### src/rtl/imem_loader_pkg.sv
// rtl/imem_loader_pkg.sv - shared types, default widths and checksum fold for the instruction-memory loader
package imem_loader_pkg;

    localparam int ADDR_W_DEF = 8;
    localparam int DATA_W_DEF = 32;

    typedef enum logic [1:0] {
        IDLE   = 2'd0,
        LOAD   = 2'd1,
        VERIFY = 2'd2,
        RUN    = 2'd3
    } state_t;

    // Folds one instruction word into a running XOR checksum.
    function automatic logic [DATA_W_DEF-1:0] xor_fold(
        input logic [DATA_W_DEF-1:0] acc,
        input logic [DATA_W_DEF-1:0] word
    );
        return acc ^ word;
    endfunction

endpackage

### src/rtl/imem_loader_checksum.sv
// rtl/imem_loader_checksum.sv - XOR checksum accumulator with synchronous clear and enable
module imem_loader_checksum
    import imem_loader_pkg::*;
#(
    parameter int DATA_W = DATA_W_DEF
) (
    input  logic              clk,
    input  logic              reset,
    input  logic              clear,
    input  logic              en,
    input  logic [DATA_W-1:0] data,
    output logic [DATA_W-1:0] sum
);

    // Clear wins over accumulate so a new load starts from a clean checksum.
    always_ff @(posedge clk or posedge reset) begin
        if (reset) begin
            sum <= '0;
        end else if (clear) begin
            sum <= '0;
        end else if (en) begin
            sum <= xor_fold(sum, data);
        end
    end

endmodule

### src/rtl/imem_program_loader.sv
// rtl/imem_program_loader.sv - host-to-imem program uploader gating the fetch stage; readback verify under IMEM_LOADER_READBACK_EN
module imem_program_loader
    import imem_loader_pkg::*;
#(
    parameter int ADDR_W     = ADDR_W_DEF,
    parameter int DATA_W     = DATA_W_DEF,
    parameter int DEPTH      = 256,
    parameter int START_ADDR = 0
) (
    input  logic              clk,
    input  logic              reset,
    input  logic              load_start,
    input  logic              run_req,
    input  logic              halt,
    input  logic              host_valid,
    input  logic [DATA_W-1:0] host_data,
    input  logic              host_last,
    output logic              host_ready,
    output logic [ADDR_W-1:0] instmem_export_address,
    output logic [DATA_W-1:0] instmem_export_data,
    output logic              instmem_export_MW,
    output logic              instmem_export_MR,
    input  logic [DATA_W-1:0] instmem_export_out,
    output logic              cpu_enable,
    output logic              busy,
    output logic [ADDR_W:0]   word_count,
    output logic              err_overflow,
    output logic              err_verify
);

    localparam logic [ADDR_W-1:0] BASE = ADDR_W'(START_ADDR);
    localparam logic [ADDR_W-1:0] LAST = ADDR_W'(DEPTH - 1);

    state_t            state, state_n;
    logic [ADDR_W-1:0] wr_addr, wr_addr_n;
    logic              term_seen, term_seen_n;
    logic              term_last, term_last_n;
    logic              host_ready_n;
    logic              mw_n;
    logic [ADDR_W-1:0] addr_n;
    logic [DATA_W-1:0] data_n;
    logic [ADDR_W:0]   word_count_n;
    logic              err_overflow_n;

`ifdef IMEM_LOADER_READBACK_EN
    logic              mr_n, mr_q, err_verify_n;
    logic              sum_clear, load_en, rb_en;
    logic [ADDR_W:0]   rd_issued, rd_issued_n;
    logic [DATA_W-1:0] load_sum, rb_sum;

    imem_loader_checksum #(.DATA_W(DATA_W)) u_load_sum (
        .clk(clk), .reset(reset), .clear(sum_clear), .en(load_en),
        .data(host_data), .sum(load_sum)
    );

    imem_loader_checksum #(.DATA_W(DATA_W)) u_rb_sum (
        .clk(clk), .reset(reset), .clear(sum_clear), .en(rb_en),
        .data(instmem_export_out), .sum(rb_sum)
    );
`else
    logic unused_readback;
    assign unused_readback   = ^instmem_export_out;
    assign instmem_export_MR = 1'b0;
    assign err_verify        = 1'b0;
`endif

    // Next-state and next-output decode; the terminating write lands in LOAD before leaving it.
    always_comb begin
        state_n        = state;
        wr_addr_n      = wr_addr;
        term_seen_n    = term_seen;
        term_last_n    = term_last;
        mw_n           = 1'b0;
        addr_n         = instmem_export_address;
        data_n         = instmem_export_data;
        word_count_n   = word_count;
        err_overflow_n = err_overflow;
`ifdef IMEM_LOADER_READBACK_EN
        mr_n         = 1'b0;
        err_verify_n = err_verify;
        rd_issued_n  = rd_issued;
        sum_clear    = 1'b0;
        load_en      = 1'b0;
        rb_en        = 1'b0;
`endif
        case (state)
            IDLE: begin
                if (load_start) begin
                    state_n        = LOAD;
                    wr_addr_n      = BASE;
                    term_seen_n    = 1'b0;
                    term_last_n    = 1'b0;
                    word_count_n   = '0;
                    err_overflow_n = 1'b0;
`ifdef IMEM_LOADER_READBACK_EN
                    err_verify_n = 1'b0;
                    sum_clear    = 1'b1;
`endif
                end else if (run_req) begin
                    state_n = RUN;
                end
            end
            LOAD: begin
                if (term_seen) begin
                    if (term_last) begin
`ifdef IMEM_LOADER_READBACK_EN
                        state_n     = VERIFY;
                        rd_issued_n = '0;
`else
                        state_n = RUN;
`endif
                    end else begin
                        state_n        = IDLE;
                        err_overflow_n = 1'b1;
                    end
                end else if (host_valid && host_ready) begin
                    mw_n         = 1'b1;
                    addr_n       = wr_addr;
                    data_n       = host_data;
                    word_count_n = word_count + 1'b1;
`ifdef IMEM_LOADER_READBACK_EN
                    load_en = 1'b1;
`endif
                    if (host_last || wr_addr == LAST) begin
                        term_seen_n = 1'b1;
                        term_last_n = host_last;
                    end else begin
                        wr_addr_n = wr_addr + 1'b1;
                    end
                end
            end
            VERIFY: begin
`ifdef IMEM_LOADER_READBACK_EN
                // Read data trails MR by one cycle, so mr_q marks a word to fold in.
                rb_en = mr_q;
                if (rd_issued < word_count) begin
                    mr_n        = 1'b1;
                    addr_n      = BASE + rd_issued[ADDR_W-1:0];
                    rd_issued_n = rd_issued + 1'b1;
                end else if (!instmem_export_MR && !mr_q) begin
                    if (rb_sum == load_sum) begin
                        state_n = RUN;
                    end else begin
                        state_n      = IDLE;
                        err_verify_n = 1'b1;
                    end
                end
`else
                state_n = IDLE;
`endif
            end
            RUN: begin
                if (halt) state_n = IDLE;
            end
            default: state_n = IDLE;
        endcase
        host_ready_n = (state_n == LOAD) && !term_seen_n;
    end

    // State and registered outputs; every output is a flop.
    always_ff @(posedge clk or posedge reset) begin
        if (reset) begin
            state                  <= IDLE;
            wr_addr                <= '0;
            term_seen              <= 1'b0;
            term_last              <= 1'b0;
            host_ready             <= 1'b0;
            instmem_export_address <= '0;
            instmem_export_data    <= '0;
            instmem_export_MW      <= 1'b0;
            cpu_enable             <= 1'b0;
            busy                   <= 1'b0;
            word_count             <= '0;
            err_overflow           <= 1'b0;
`ifdef IMEM_LOADER_READBACK_EN
            instmem_export_MR <= 1'b0;
            mr_q              <= 1'b0;
            err_verify        <= 1'b0;
            rd_issued         <= '0;
`endif
        end else begin
            state                  <= state_n;
            wr_addr                <= wr_addr_n;
            term_seen              <= term_seen_n;
            term_last              <= term_last_n;
            host_ready             <= host_ready_n;
            instmem_export_address <= addr_n;
            instmem_export_data    <= data_n;
            instmem_export_MW      <= mw_n;
            cpu_enable             <= (state_n == RUN);
            busy                   <= (state_n == LOAD) || (state_n == VERIFY);
            word_count             <= word_count_n;
            err_overflow           <= err_overflow_n;
`ifdef IMEM_LOADER_READBACK_EN
            instmem_export_MR <= mr_n;
            mr_q              <= instmem_export_MR;
            err_verify        <= err_verify_n;
            rd_issued         <= rd_issued_n;
`endif
        end
    end

endmodule

### config.mk
export PLATFORM = ihp-sg13g2
export DESIGN_NAME = imem_program_loader
export DESIGN_NICKNAME = d
export VERILOG_FILES = /design/src/rtl/imem_loader_pkg.sv /design/src/rtl/imem_loader_checksum.sv /design/src/rtl/imem_program_loader.sv
export SDC_FILE = /design/constraint.sdc
export NUM_CORES = 1
export LEC_CHECK = 0
export BUFFER_PORTS_ARGS = -buffer_cell sg13g2_buf_2
export CAP_MARGIN = 0
export CELL_PAD_IN_SITES_DETAIL_PLACEMENT = 1
export CELL_PAD_IN_SITES_GLOBAL_PLACEMENT = 1
export CORE_MARGIN = 25
export CORE_UTILIZATION = 42
export DETAILED_ROUTE_END_ITERATION = 8
export PLACE_DENSITY = 0.85
export SLEW_MARGIN = 15
export SYNTH_ARGS = -nofsm -noshare
export SYNTH_HDL_FRONTEND = slang
export SYNTH_SLANG_ARGS = --single-unit
### constraint.sdc
create_clock -name clk -period 2.9 [get_ports clk]
set_input_delay 0.58 -clock clk [delete_from_list [all_inputs] [get_ports clk]]
set_output_delay 0.58 -clock clk [all_outputs]
set_load 0.005 [all_outputs]
==> out/metrics.yaml, run 1 <==
run_status:
  status: "finished, violations left"
  violations: "fanout limit"
setup_path:
  cp_num_buf_inv: 3
  critPathMaxStageDelay_ps: 320
  cp_data_required_time_ps: 3110
  worstSetupStartpointType: "flip-flop"
  crit_path_end_kind: "flip-flop"
  slowest_stage: "nand4_1"
  cp.arrival_ps: 1890
  path_delay_family: "simple AND/OR/NAND/NOR gates"
  worstRegToRegCells: 8
  crit_type: "reg2reg"
  worstPathMaxFanout: 8
  path_cells: "nor2b_2 -> nand4_1 -> inv_4 -> buf_1 -> buf_1 -> nand4_1 -> xor2_1 -> nor2_1"
  cp.depth: 8
global_route:
  grt-ovfl-total: 0
  grt_max_degree: 17
  antenna_found_initial: 0
  grt_pass1_wl_um: 17200
  grt_pass1_vias: 2304
  track_usage_pct: 6.13
die:
  dieWidth_um: 160
  initial_core_util_pct: 44.0
  ioPinCount: 127
  tapCellCount: 0
  rows: 28
  core-area_um2: 11600
  die_h_um: 160
  die_area_um2: 25700
cts:
  tritoncts: "built"
  clock_sinks: 65
  cts_max_level: 4
  clockBufferDepth: 2
  postCtsHoldBufs: 0
  cts_root_buf: "buf_4"
  worstSkewPairLatency_ps: 330
  ctsResizeCount: 0
  cts_buffers: 17
  postCtsSetupRepairBufs: 0
  clkTransAtPathRegs_ps: 30
finish:
  area_delta_synth_final_pct: 25.5
  stdcell_count: 362
  drive_above_1_share_pct: 31.8
  layout.nets: 420
  fillers: 739
  final_area_um2: 6390
  layout_commonest_cell: "buf_2"
  diodes: 0
  final_cell_mix: "buf_2 (92), dfrbpq_1 (65), mux2_1 (38)"
  final_util_pct: 55.2
placed_design:
  dp_slack_ps: 997
  dp_hpwl_um: 8970
  io_buffers: 92
  dp_cells: 330
  dpl_cell_area_um2: 5920
  routabilityCongestion: 0.584
routing:
  vias: 2102
  viasPerCell: 5.81
  drt_pass1_iterations: 4
  antenna_left: 0
  drc: 0
  finalWirelength_um: 11300
  post_drt_wl_per_cell_um: 31.1
  drt_iter0_drc: 126
timing:
  slew_violations: 0
  drv_fanout: 1
  timing.fmax_mhz: 597
  worst_slack_ps: 1230
  fin_crit_sh_pct: 57.7
  slew_headroom_pct: 87.1
  tightest_slew_ps: 324
  fin_skew_ps: 3.81
  timing_hold_violations_final: 0
  finalSetupTns_ps: 0
  setup_violations: 0
  rsz0062_at_grt: "false"
  min_period_ps: 1670
synth:
  yosys.area_share.simple_pct: 11.8
  synthMuxAreaShare_pct: 13.5
  postSynthAreaPerCell_um2: 22.6
  yosysTopAreaCellShare_pct: 62.5
  synth-compound-area-share_pct: 6.02
  synth_comb_area_leader: "multiplexers"
  synth_cells: 226
  syn_area_um2: 5100
  ys_types: 29
  synth.largest_area_cell: "dfrbpq_1"
  ys_seq_elements: 65
  synth_area_leaders: "dfrbpq_1 (62%), mux2_1 (14%), o21ai_1 (2.8%)"
  ys.flop_type: "dfrbpq_1"
  seq_area_frac_synth_pct: 62.5
  synthXorXnorAreaFrac_pct: 1.71
  synth_warnings: 1
worst_hold_path:
  hp-class: "reg2reg"
  worstHoldPathCells: 2
pwr:
  power_density_nw_per_um2: 493
  p_leak_nw: 332
  ir_drop_v: 0.00656
flow_run:
  maxCapViolCount: 0
## area by class of cell
cell class | instances | area, um^2 | area share [%]
Clock buffer | 17 | 392 | 6.13
Tie cell | 2 | 14.5 | 0.227
Sequential cell | 65 | 3180 | 49.8
Timing Repair Buffer | 114 | 994 | 15.6
Inverter | 7 | 43.5 | 0.681
Clock inverter | 15 | 81.6 | 1.28
Multi-Input combinational cell | 142 | 1680 | 26.3
## final timing paths
check | slack [ps] | endpoint | start
max in group asynchronous | 1660 | instmem_export_address[5] | reset
setup reg to reg | 1230 | word_count[4] | state[0]
hold reg to reg | 290 | instmem_export_address[7] | instmem_export_address[7]
hold / removal | 290 | instmem_export_address[7] | instmem_export_address[7]
setup / recovery | 1230 | word_count[4] | state[0]
min in group asynchronous | 590 | instmem_export_data[1] | reset
## per-stage QoR
step / hold slack (ps) / power (mW)
floorplan: 270 / 2.15
global placement: 278 / 2.45
detailed placement: 281 / 2.48
CTS: 291 / 3.19
global route: 309 / 3.31
finish: 287 / 3.15
## power breakdown
part | internal [mW] | switching [mW]
sequential | 1.65 | 0.123
clock | 0.431 | 0.264
combinational | 0.374 | 0.311
## registers in the layout, indices dropped and copies added (netlist names)
signal / count
err_overflow: 1
busy: 1
host_ready: 1
cpu_enable: 1
state: 1
word_count: 9
term_last: 1
wr_addr: 8
instmem_export_MW: 1
term_seen: 1
instmem_export_data: 32
instmem_export_address: 8
## cell families (layout without fill, tap and decap cells)
| logic type | after synthesis | after routing |
|---|---|---|
| flops | 65 | 65 |
| simple gates | 67 | 67 |
| mux | 38 | 38 |
| buf+inv | 18 | 153 |
| compound gates | 31 | 31 |
| xor+xnor | 6 | 6 |
| other cells | 1 | 2 |
## synthesized netlist by cell type, drive strengths merged, types with 6 or more instances
master	number
dfrbpq	65
mux2	38
nor2	19
o21ai	16
nand2	15
buf	11
a21oi	9
inv	7
nand4	7
and2	6
nand3	6
xor2	6
## worst min-delay path, stage by stage (launching register included)
cell,delay (ps)
dfrbpq_1,180
nand2_1,40
o21ai_1,40
## metal layers
metal | vias to the layer above | global-route usage (%) | wire length, um
Metal5 | - | 0 | 0
Metal4 | 0 | 0.122 | 114
Metal3 | 19 | 10.4 | 5530
Metal2 | 991 | 14.4 | 5630
Metal1 | 1092 | - | -
Power figures use the tool's default switching activity.
==> run 2, diff against run 1 <==
--- a/config.mk
+++ b/config.mk
@@ -10,9 +10,9 @@
 export CELL_PAD_IN_SITES_DETAIL_PLACEMENT = 1
 export CELL_PAD_IN_SITES_GLOBAL_PLACEMENT = 1
 export CORE_MARGIN = 25
-export CORE_UTILIZATION = 42
+export CORE_UTILIZATION = 35
 export DETAILED_ROUTE_END_ITERATION = 8
-export PLACE_DENSITY = 0.85
+export PLACE_DENSITY = 0.75
 export SLEW_MARGIN = 15
 export SYNTH_ARGS = -nofsm -noshare
 export SYNTH_HDL_FRONTEND = slang
==> constraint.sdc (replaced) <==
create_clock -name clk -period 1.45 [get_ports clk]
set_input_delay 0.29 -clock clk [delete_from_list [all_inputs] [get_ports clk]]
set_output_delay 0.29 -clock clk [all_outputs]
set_load 0.005 [all_outputs]
==> run 2 against run 1 <==
  * The flow still finishes with violations (fanout limit)
  * Combinational power rose by 100%
  * Routed wire length down 2.2%
  * Cell area up 1.2%
  * Setup slack worse by 990 ps
  * Sequential share of layout area down 0.59 points
  * Critical path type unchanged
==> out/metrics.yaml, run 2 (same netlist as run 1, synthesis figures left out) <==
cts:
  postCtsHoldBufs: 0
  cts_buffers: 17
  worstSkewPairLatency_ps: 330
  clockBufferDepth: 2
  cts_root_buf: "buf_4"
  tritoncts: "built"
  clkTransAtPathRegs_ps: 30
  ctsResizeCount: 0
  clock_sinks: 65
  cts_max_level: 4
  postCtsSetupRepairBufs: 0
setup_path:
  crit_path_end_kind: "flip-flop"
  r2r_setup_slack_ps: 230
  cp.arrival_ps: 1430
  critPathMaxStageDelay_ps: 220
  path_cells: "buf_1 -> nand2b_1 -> nor4_2 -> and2_1 -> nand4_1 -> nand3_1"
  cp_data_required_time_ps: 1660
  worstSetupStartpointType: "flip-flop"
  crit_type: "reg2reg"
  slowest_stage: "and2_1"
  worstPathMaxFanout: 7
finish:
  regMostFlops: "instmem_export_data"
  top_regs: "instmem_export_data x32, word_count x9"
  diodes: 0
  drive_above_1_share_pct: 34.2
  layout_commonest_cell: "buf_2"
  layout.nets: 424
  fillers: 939
  largest_reg_flops: 32
  area_delta_synth_final_pct: 26.9
  final_cell_mix: "buf_2 (99), dfrbpq_1 (65), mux2_1 (38)"
routing:
  vias: 2066
  post_drt_wl_per_cell_um: 30.1
  finalWirelength_um: 11000
  drc: 0
  drt_iter0_drc: 74
  antenna_left: 0
  viasPerCell: 5.64
  drt_pass1_iterations: 4
timing:
  fin_skew_ps: 2.83
  fin_crit_sh_pct: 83.8
  drv_fanout: 1
  finalSetupTns_ps: 0
  slew_headroom_pct: 91.0
  timing_hold_violations_final: 0
  tightest_slew_ps: 225
  slew_violations: 0
  rsz0062_at_grt: "false"
  timing.fmax_mhz: 823
  setup_violations: 0
  min_period_ps: 1220
global_route:
  grt_pass1_vias: 2306
  grt_pass1_wl_um: 16600
  track_usage_pct: 5.25
  grt-ovfl-total: 0
  grt_max_degree: 17
  antenna_found_initial: 0
run_status:
  violations: "fanout limit"
  status: "finished, violations left"
die:
  rows: 31
  die_h_um: 171
  die_area_um2: 29100
  core-area_um2: 14100
  ioPinCount: 127
  initial_core_util_pct: 36.2
  dieWidth_um: 171
  tapCellCount: 0
placed_design:
  io_buffers: 92
  routabilityCongestion: 0.578
  dp_hpwl_um: 8750
pwr:
  p_leak_nw: 484
  power_density_nw_per_um2: 979
  total_power_mw: 6.33
  ir_drop_v: 0.0230
flow_run:
  maxCapViolCount: 0
worst_hold_path:
  hp-class: "in2reg"
-- run 2: metal layers --
metal   track usage, %  wire, um  vias up
Metal5               0         0        -
Metal4               0        42        0
Metal3            8.96      5250       12
Metal2            12.4      5730      947
Metal1               -         -     1107
-- run 2: cell type report --
cell class                 count  area, um^2  share of cell area (%)
sequential                    65        3180                    49.2
multi-input combinational    142        1680                    26.0
timing repair buffer         118        1070                    16.5
clock buffer                  17         392                    6.06
clock inverter                15        81.6                    1.26
inverter                       7        45.4                   0.701
tie                            2        14.5                   0.224
-- run 2: final timing paths --
kind                                        endpoint  cells after the start                       from
hold / removal               instmem_export_data[12]                      2              host_data[12]
min in group asynchronous    instmem_export_data[14]                      2                      reset
setup reg to reg                          wr_addr[6]                      6                   state[0]
hold reg to reg            instmem_export_address[7]                      2  instmem_export_address[7]
setup / recovery                          wr_addr[6]                      6                   state[0]
max in group asynchronous                   state[0]                      4                      reset
-- run 2: where the power goes --
| group | internal, mW | switching (mW) |
|---|---|---|
| Combinational | 0.783 | 0.621 |
| Sequential | 3.30 | 0.229 |
| Clock | 0.861 | 0.540 |
-- run 2: per-stage QoR --
step	instance area [um^2]	std cells	utilization (%)	setup slack (ps)	hold WS [ps]
final	6470	366	46.0	235	149
after global routing	6470	366	46.0	104	113
after CTS	6470	366	46.0	217	131
after detailed placement	6000	334	42.6	235	281
after global placement	6000	334	42.6	242	273
after floorplan	5110	227	-	348	270
-- run 2: critical path, delay by kind of cell (launching register included) --
family,cells,cell delay [ps]
simple gates,5,780
flops,1,180
buf+inv,1,130
==> run 3, diff against run 2 <==
==> constraint.sdc (replaced) <==
create_clock -name clk -period 1.05 [get_ports clk]
set_input_delay 0.21 -clock clk [delete_from_list [all_inputs] [get_ports clk]]
set_output_delay 0.21 -clock clk [all_outputs]
set_load 0.005 [all_outputs]
==> run 3 against run 2 <==
  * The run ends with fanout limit, setup timing unresolved
  * Die area is the same
  * Register-to-register slack got worse by 270 ps
  * Sequential power increased by 38%
  * Clock power up 38%
  * Sequential cell count unchanged
  * Routed wire length up 6.8%
  * Hold slack worse by 82 ps
  * Clock-buffer cell count stayed put
  * Critical path depth grew 1
  * Final cell count is 9.6% higher
  * Fmax is 12% higher
  * Cell area rose by 9.1%
  * Largest cell class unchanged
==> out/metrics.yaml, run 3 (same netlist as run 1, synthesis figures left out) <==
pwr:
  intPower_mw: 7.19
  switchingPower_mw: 2.06
  total_power_mw: 9.25
  swShare_pct: 22.3
  pwr-share-seq_pct: 52.7
  clkPwrFrac_pct: 20.8
  power_density_nw_per_um2: 1310
  ir_drop_v: 0.0124
  combPwrFrac_pct: 26.5
  p_leak_nw: 455
global_route:
  grt_pass1_vias: 2440
  grt_pass1_wl_um: 17300
  antenna_found_initial: 0
  grt-ovfl-total: 0
  track_usage_pct: 5.50
  grt_max_degree: 17
cts:
  cts_max_level: 4
  clock_sinks: 65
  clkTransAtPathRegs_ps: 30
  clockBufferDepth: 2
  tritoncts: "built"
  cts_buffers: 17
  cts_root_buf: "buf_4"
  worstSkewPairLatency_ps: 330
die:
  rows: 31
  ioPinCount: 127
  core-area_um2: 14100
  tapCellCount: 0
  die_area_um2: 29100
  dieWidth_um: 171
  initial_core_util_pct: 36.2
  die_h_um: 171
setup_path:
  r2r_end: "wr_addr[3]"
  path_cells: "nor2b_2 -> nand4_1 -> buf_2 -> buf_2 -> nor4_2 -> a21oi_1 -> o21ai_1"
  slowest_stage: "dfrbpq_2"
  path_delay_family: "simple AND/OR/NAND/NOR gates"
  worstPathMaxFanout: 4
  cp.arrival_ps: 1290
  reg2reg_from: "state[0]"
  crit_type: "reg2reg"
  worstSetupStartpointType: "flip-flop"
  crit_path_end_kind: "flip-flop"
  critPathMaxStageDelay_ps: 200
  cp_common_cell: "buf_2"
  cp_num_buf_inv: 2
  r2r_setup_slack_ps: -30
  cp_data_required_time_ps: 1250
  worstRegToRegCells: 7
timing:
  fin_crit_sh_pct: 103
  setup_violations: 1
  rsz0062_at_grt: "true"
  timing_hold_violations_final: 0
  tightest_slew_ps: 192
  drv_fanout: 1
  timing.fmax_mhz: 925
  slew_headroom_pct: 92.3
  hold_slack_ps: 66.8
  min_period_ps: 1080
  slew_violations: 0
  fin_skew_ps: 6.06
  finalSetupTns_ps: -30.6
  worst_slack_ps: -30.6
placed_design:
  dp_cells: 361
  io_buffers: 92
  dp_slack_ps: -39.9
  dp_hpwl_um: 9140
  routabilityCongestion: 0.571
  dpl_cell_area_um2: 6270
routing:
  vias: 2197
  drt_iter0_drc: 96
  finalWirelength_um: 11800
  viasPerCell: 5.48
  drt_pass1_iterations: 4
  post_drt_wl_per_cell_um: 29.4
  drc: 0
  antenna_left: 0
finish:
  final_cell_mix: "buf_2 (107), dfrbpq_1 (63), mux2_1 (38)"
  largest_reg_flops: 32
  regMostFlops: "instmem_export_data"
  drive_above_1_share_pct: 37.4
  top_regs: "instmem_export_data x32, word_count x9"
  layout_commonest_cell: "buf_2"
  layout.nets: 459
  final_area_um2: 7060
  fillers: 909
  stdcell_count: 401
  final_util_pct: 50.2
  diodes: 0
  area_delta_synth_final_pct: 38.5
worst_hold_path:
  hold_start: "host_data[24]"
  worstHoldPathCells: 2
  hold_path_end: "instmem_export_data[24]"
  hp-class: "in2reg"
run_status:
  violations: "fanout limit, setup timing"
  status: "finished, violations left"
flow_run:
  maxCapViolCount: 0
## run 3: worst max-delay path by stage
stage,end,slack [ps],depth (start not counted),start
after floorplan,wr_addr[7],-30,8,cpu_enable
after global placement,instmem_export_data[7],-10,7,state[0]
after detailed placement,instmem_export_data[8],-40,7,state[0]
after CTS,wr_addr[2],-7,7,cpu_enable
after global routing,wr_addr[3],-100,7,state[0]
final,wr_addr[3],-30,7,state[0]
## run 3: layout make-up
class	count	area (um^2)	area share, %
flip-flops and latches	65	3190	45.2
multi-input cells	142	1720	24.4
clock buffers	17	392	5.55
repair buffers	153	1610	22.8
inverters	7	52.6	0.745
tie cells	2	14.5	0.206
clock inverters	15	81.6	1.16
## run 3: what timing repair did
item,4_1_cts,5_1_grt
resized for setup,5,25
setup endpoints to repair,28,50
setup buffers,2,6
pin swaps,3,9
hold buffers,0,0
## run 3: power by group through the flow
stage	Combinational (mW)	Clock, mW	Sequential [mW]
floorplan	1.06	0	4.88
global placement	2.16	0	4.86
detailed placement	2.18	0	4.90
CTS	2.26	1.98	4.88
global route	2.69	2.10	4.96
finish	2.45	1.93	4.88
## run 3: routing by layer
layer   routed length [um]  up-vias  GRT usage (%)
Metal1                   -     1176              -
Metal2                6220     1009           13.2
Metal3                5520       12           9.26
Metal4                  43        0              0
Metal5                   0        -              0
## run 3: worst reg2reg max path, delay by kind of cell (launching register included)
family / cells / stage delay, ps
compound gates: 2 / 170
buf+inv: 2 / 240
flops: 1 / 200
simple gates: 3 / 350
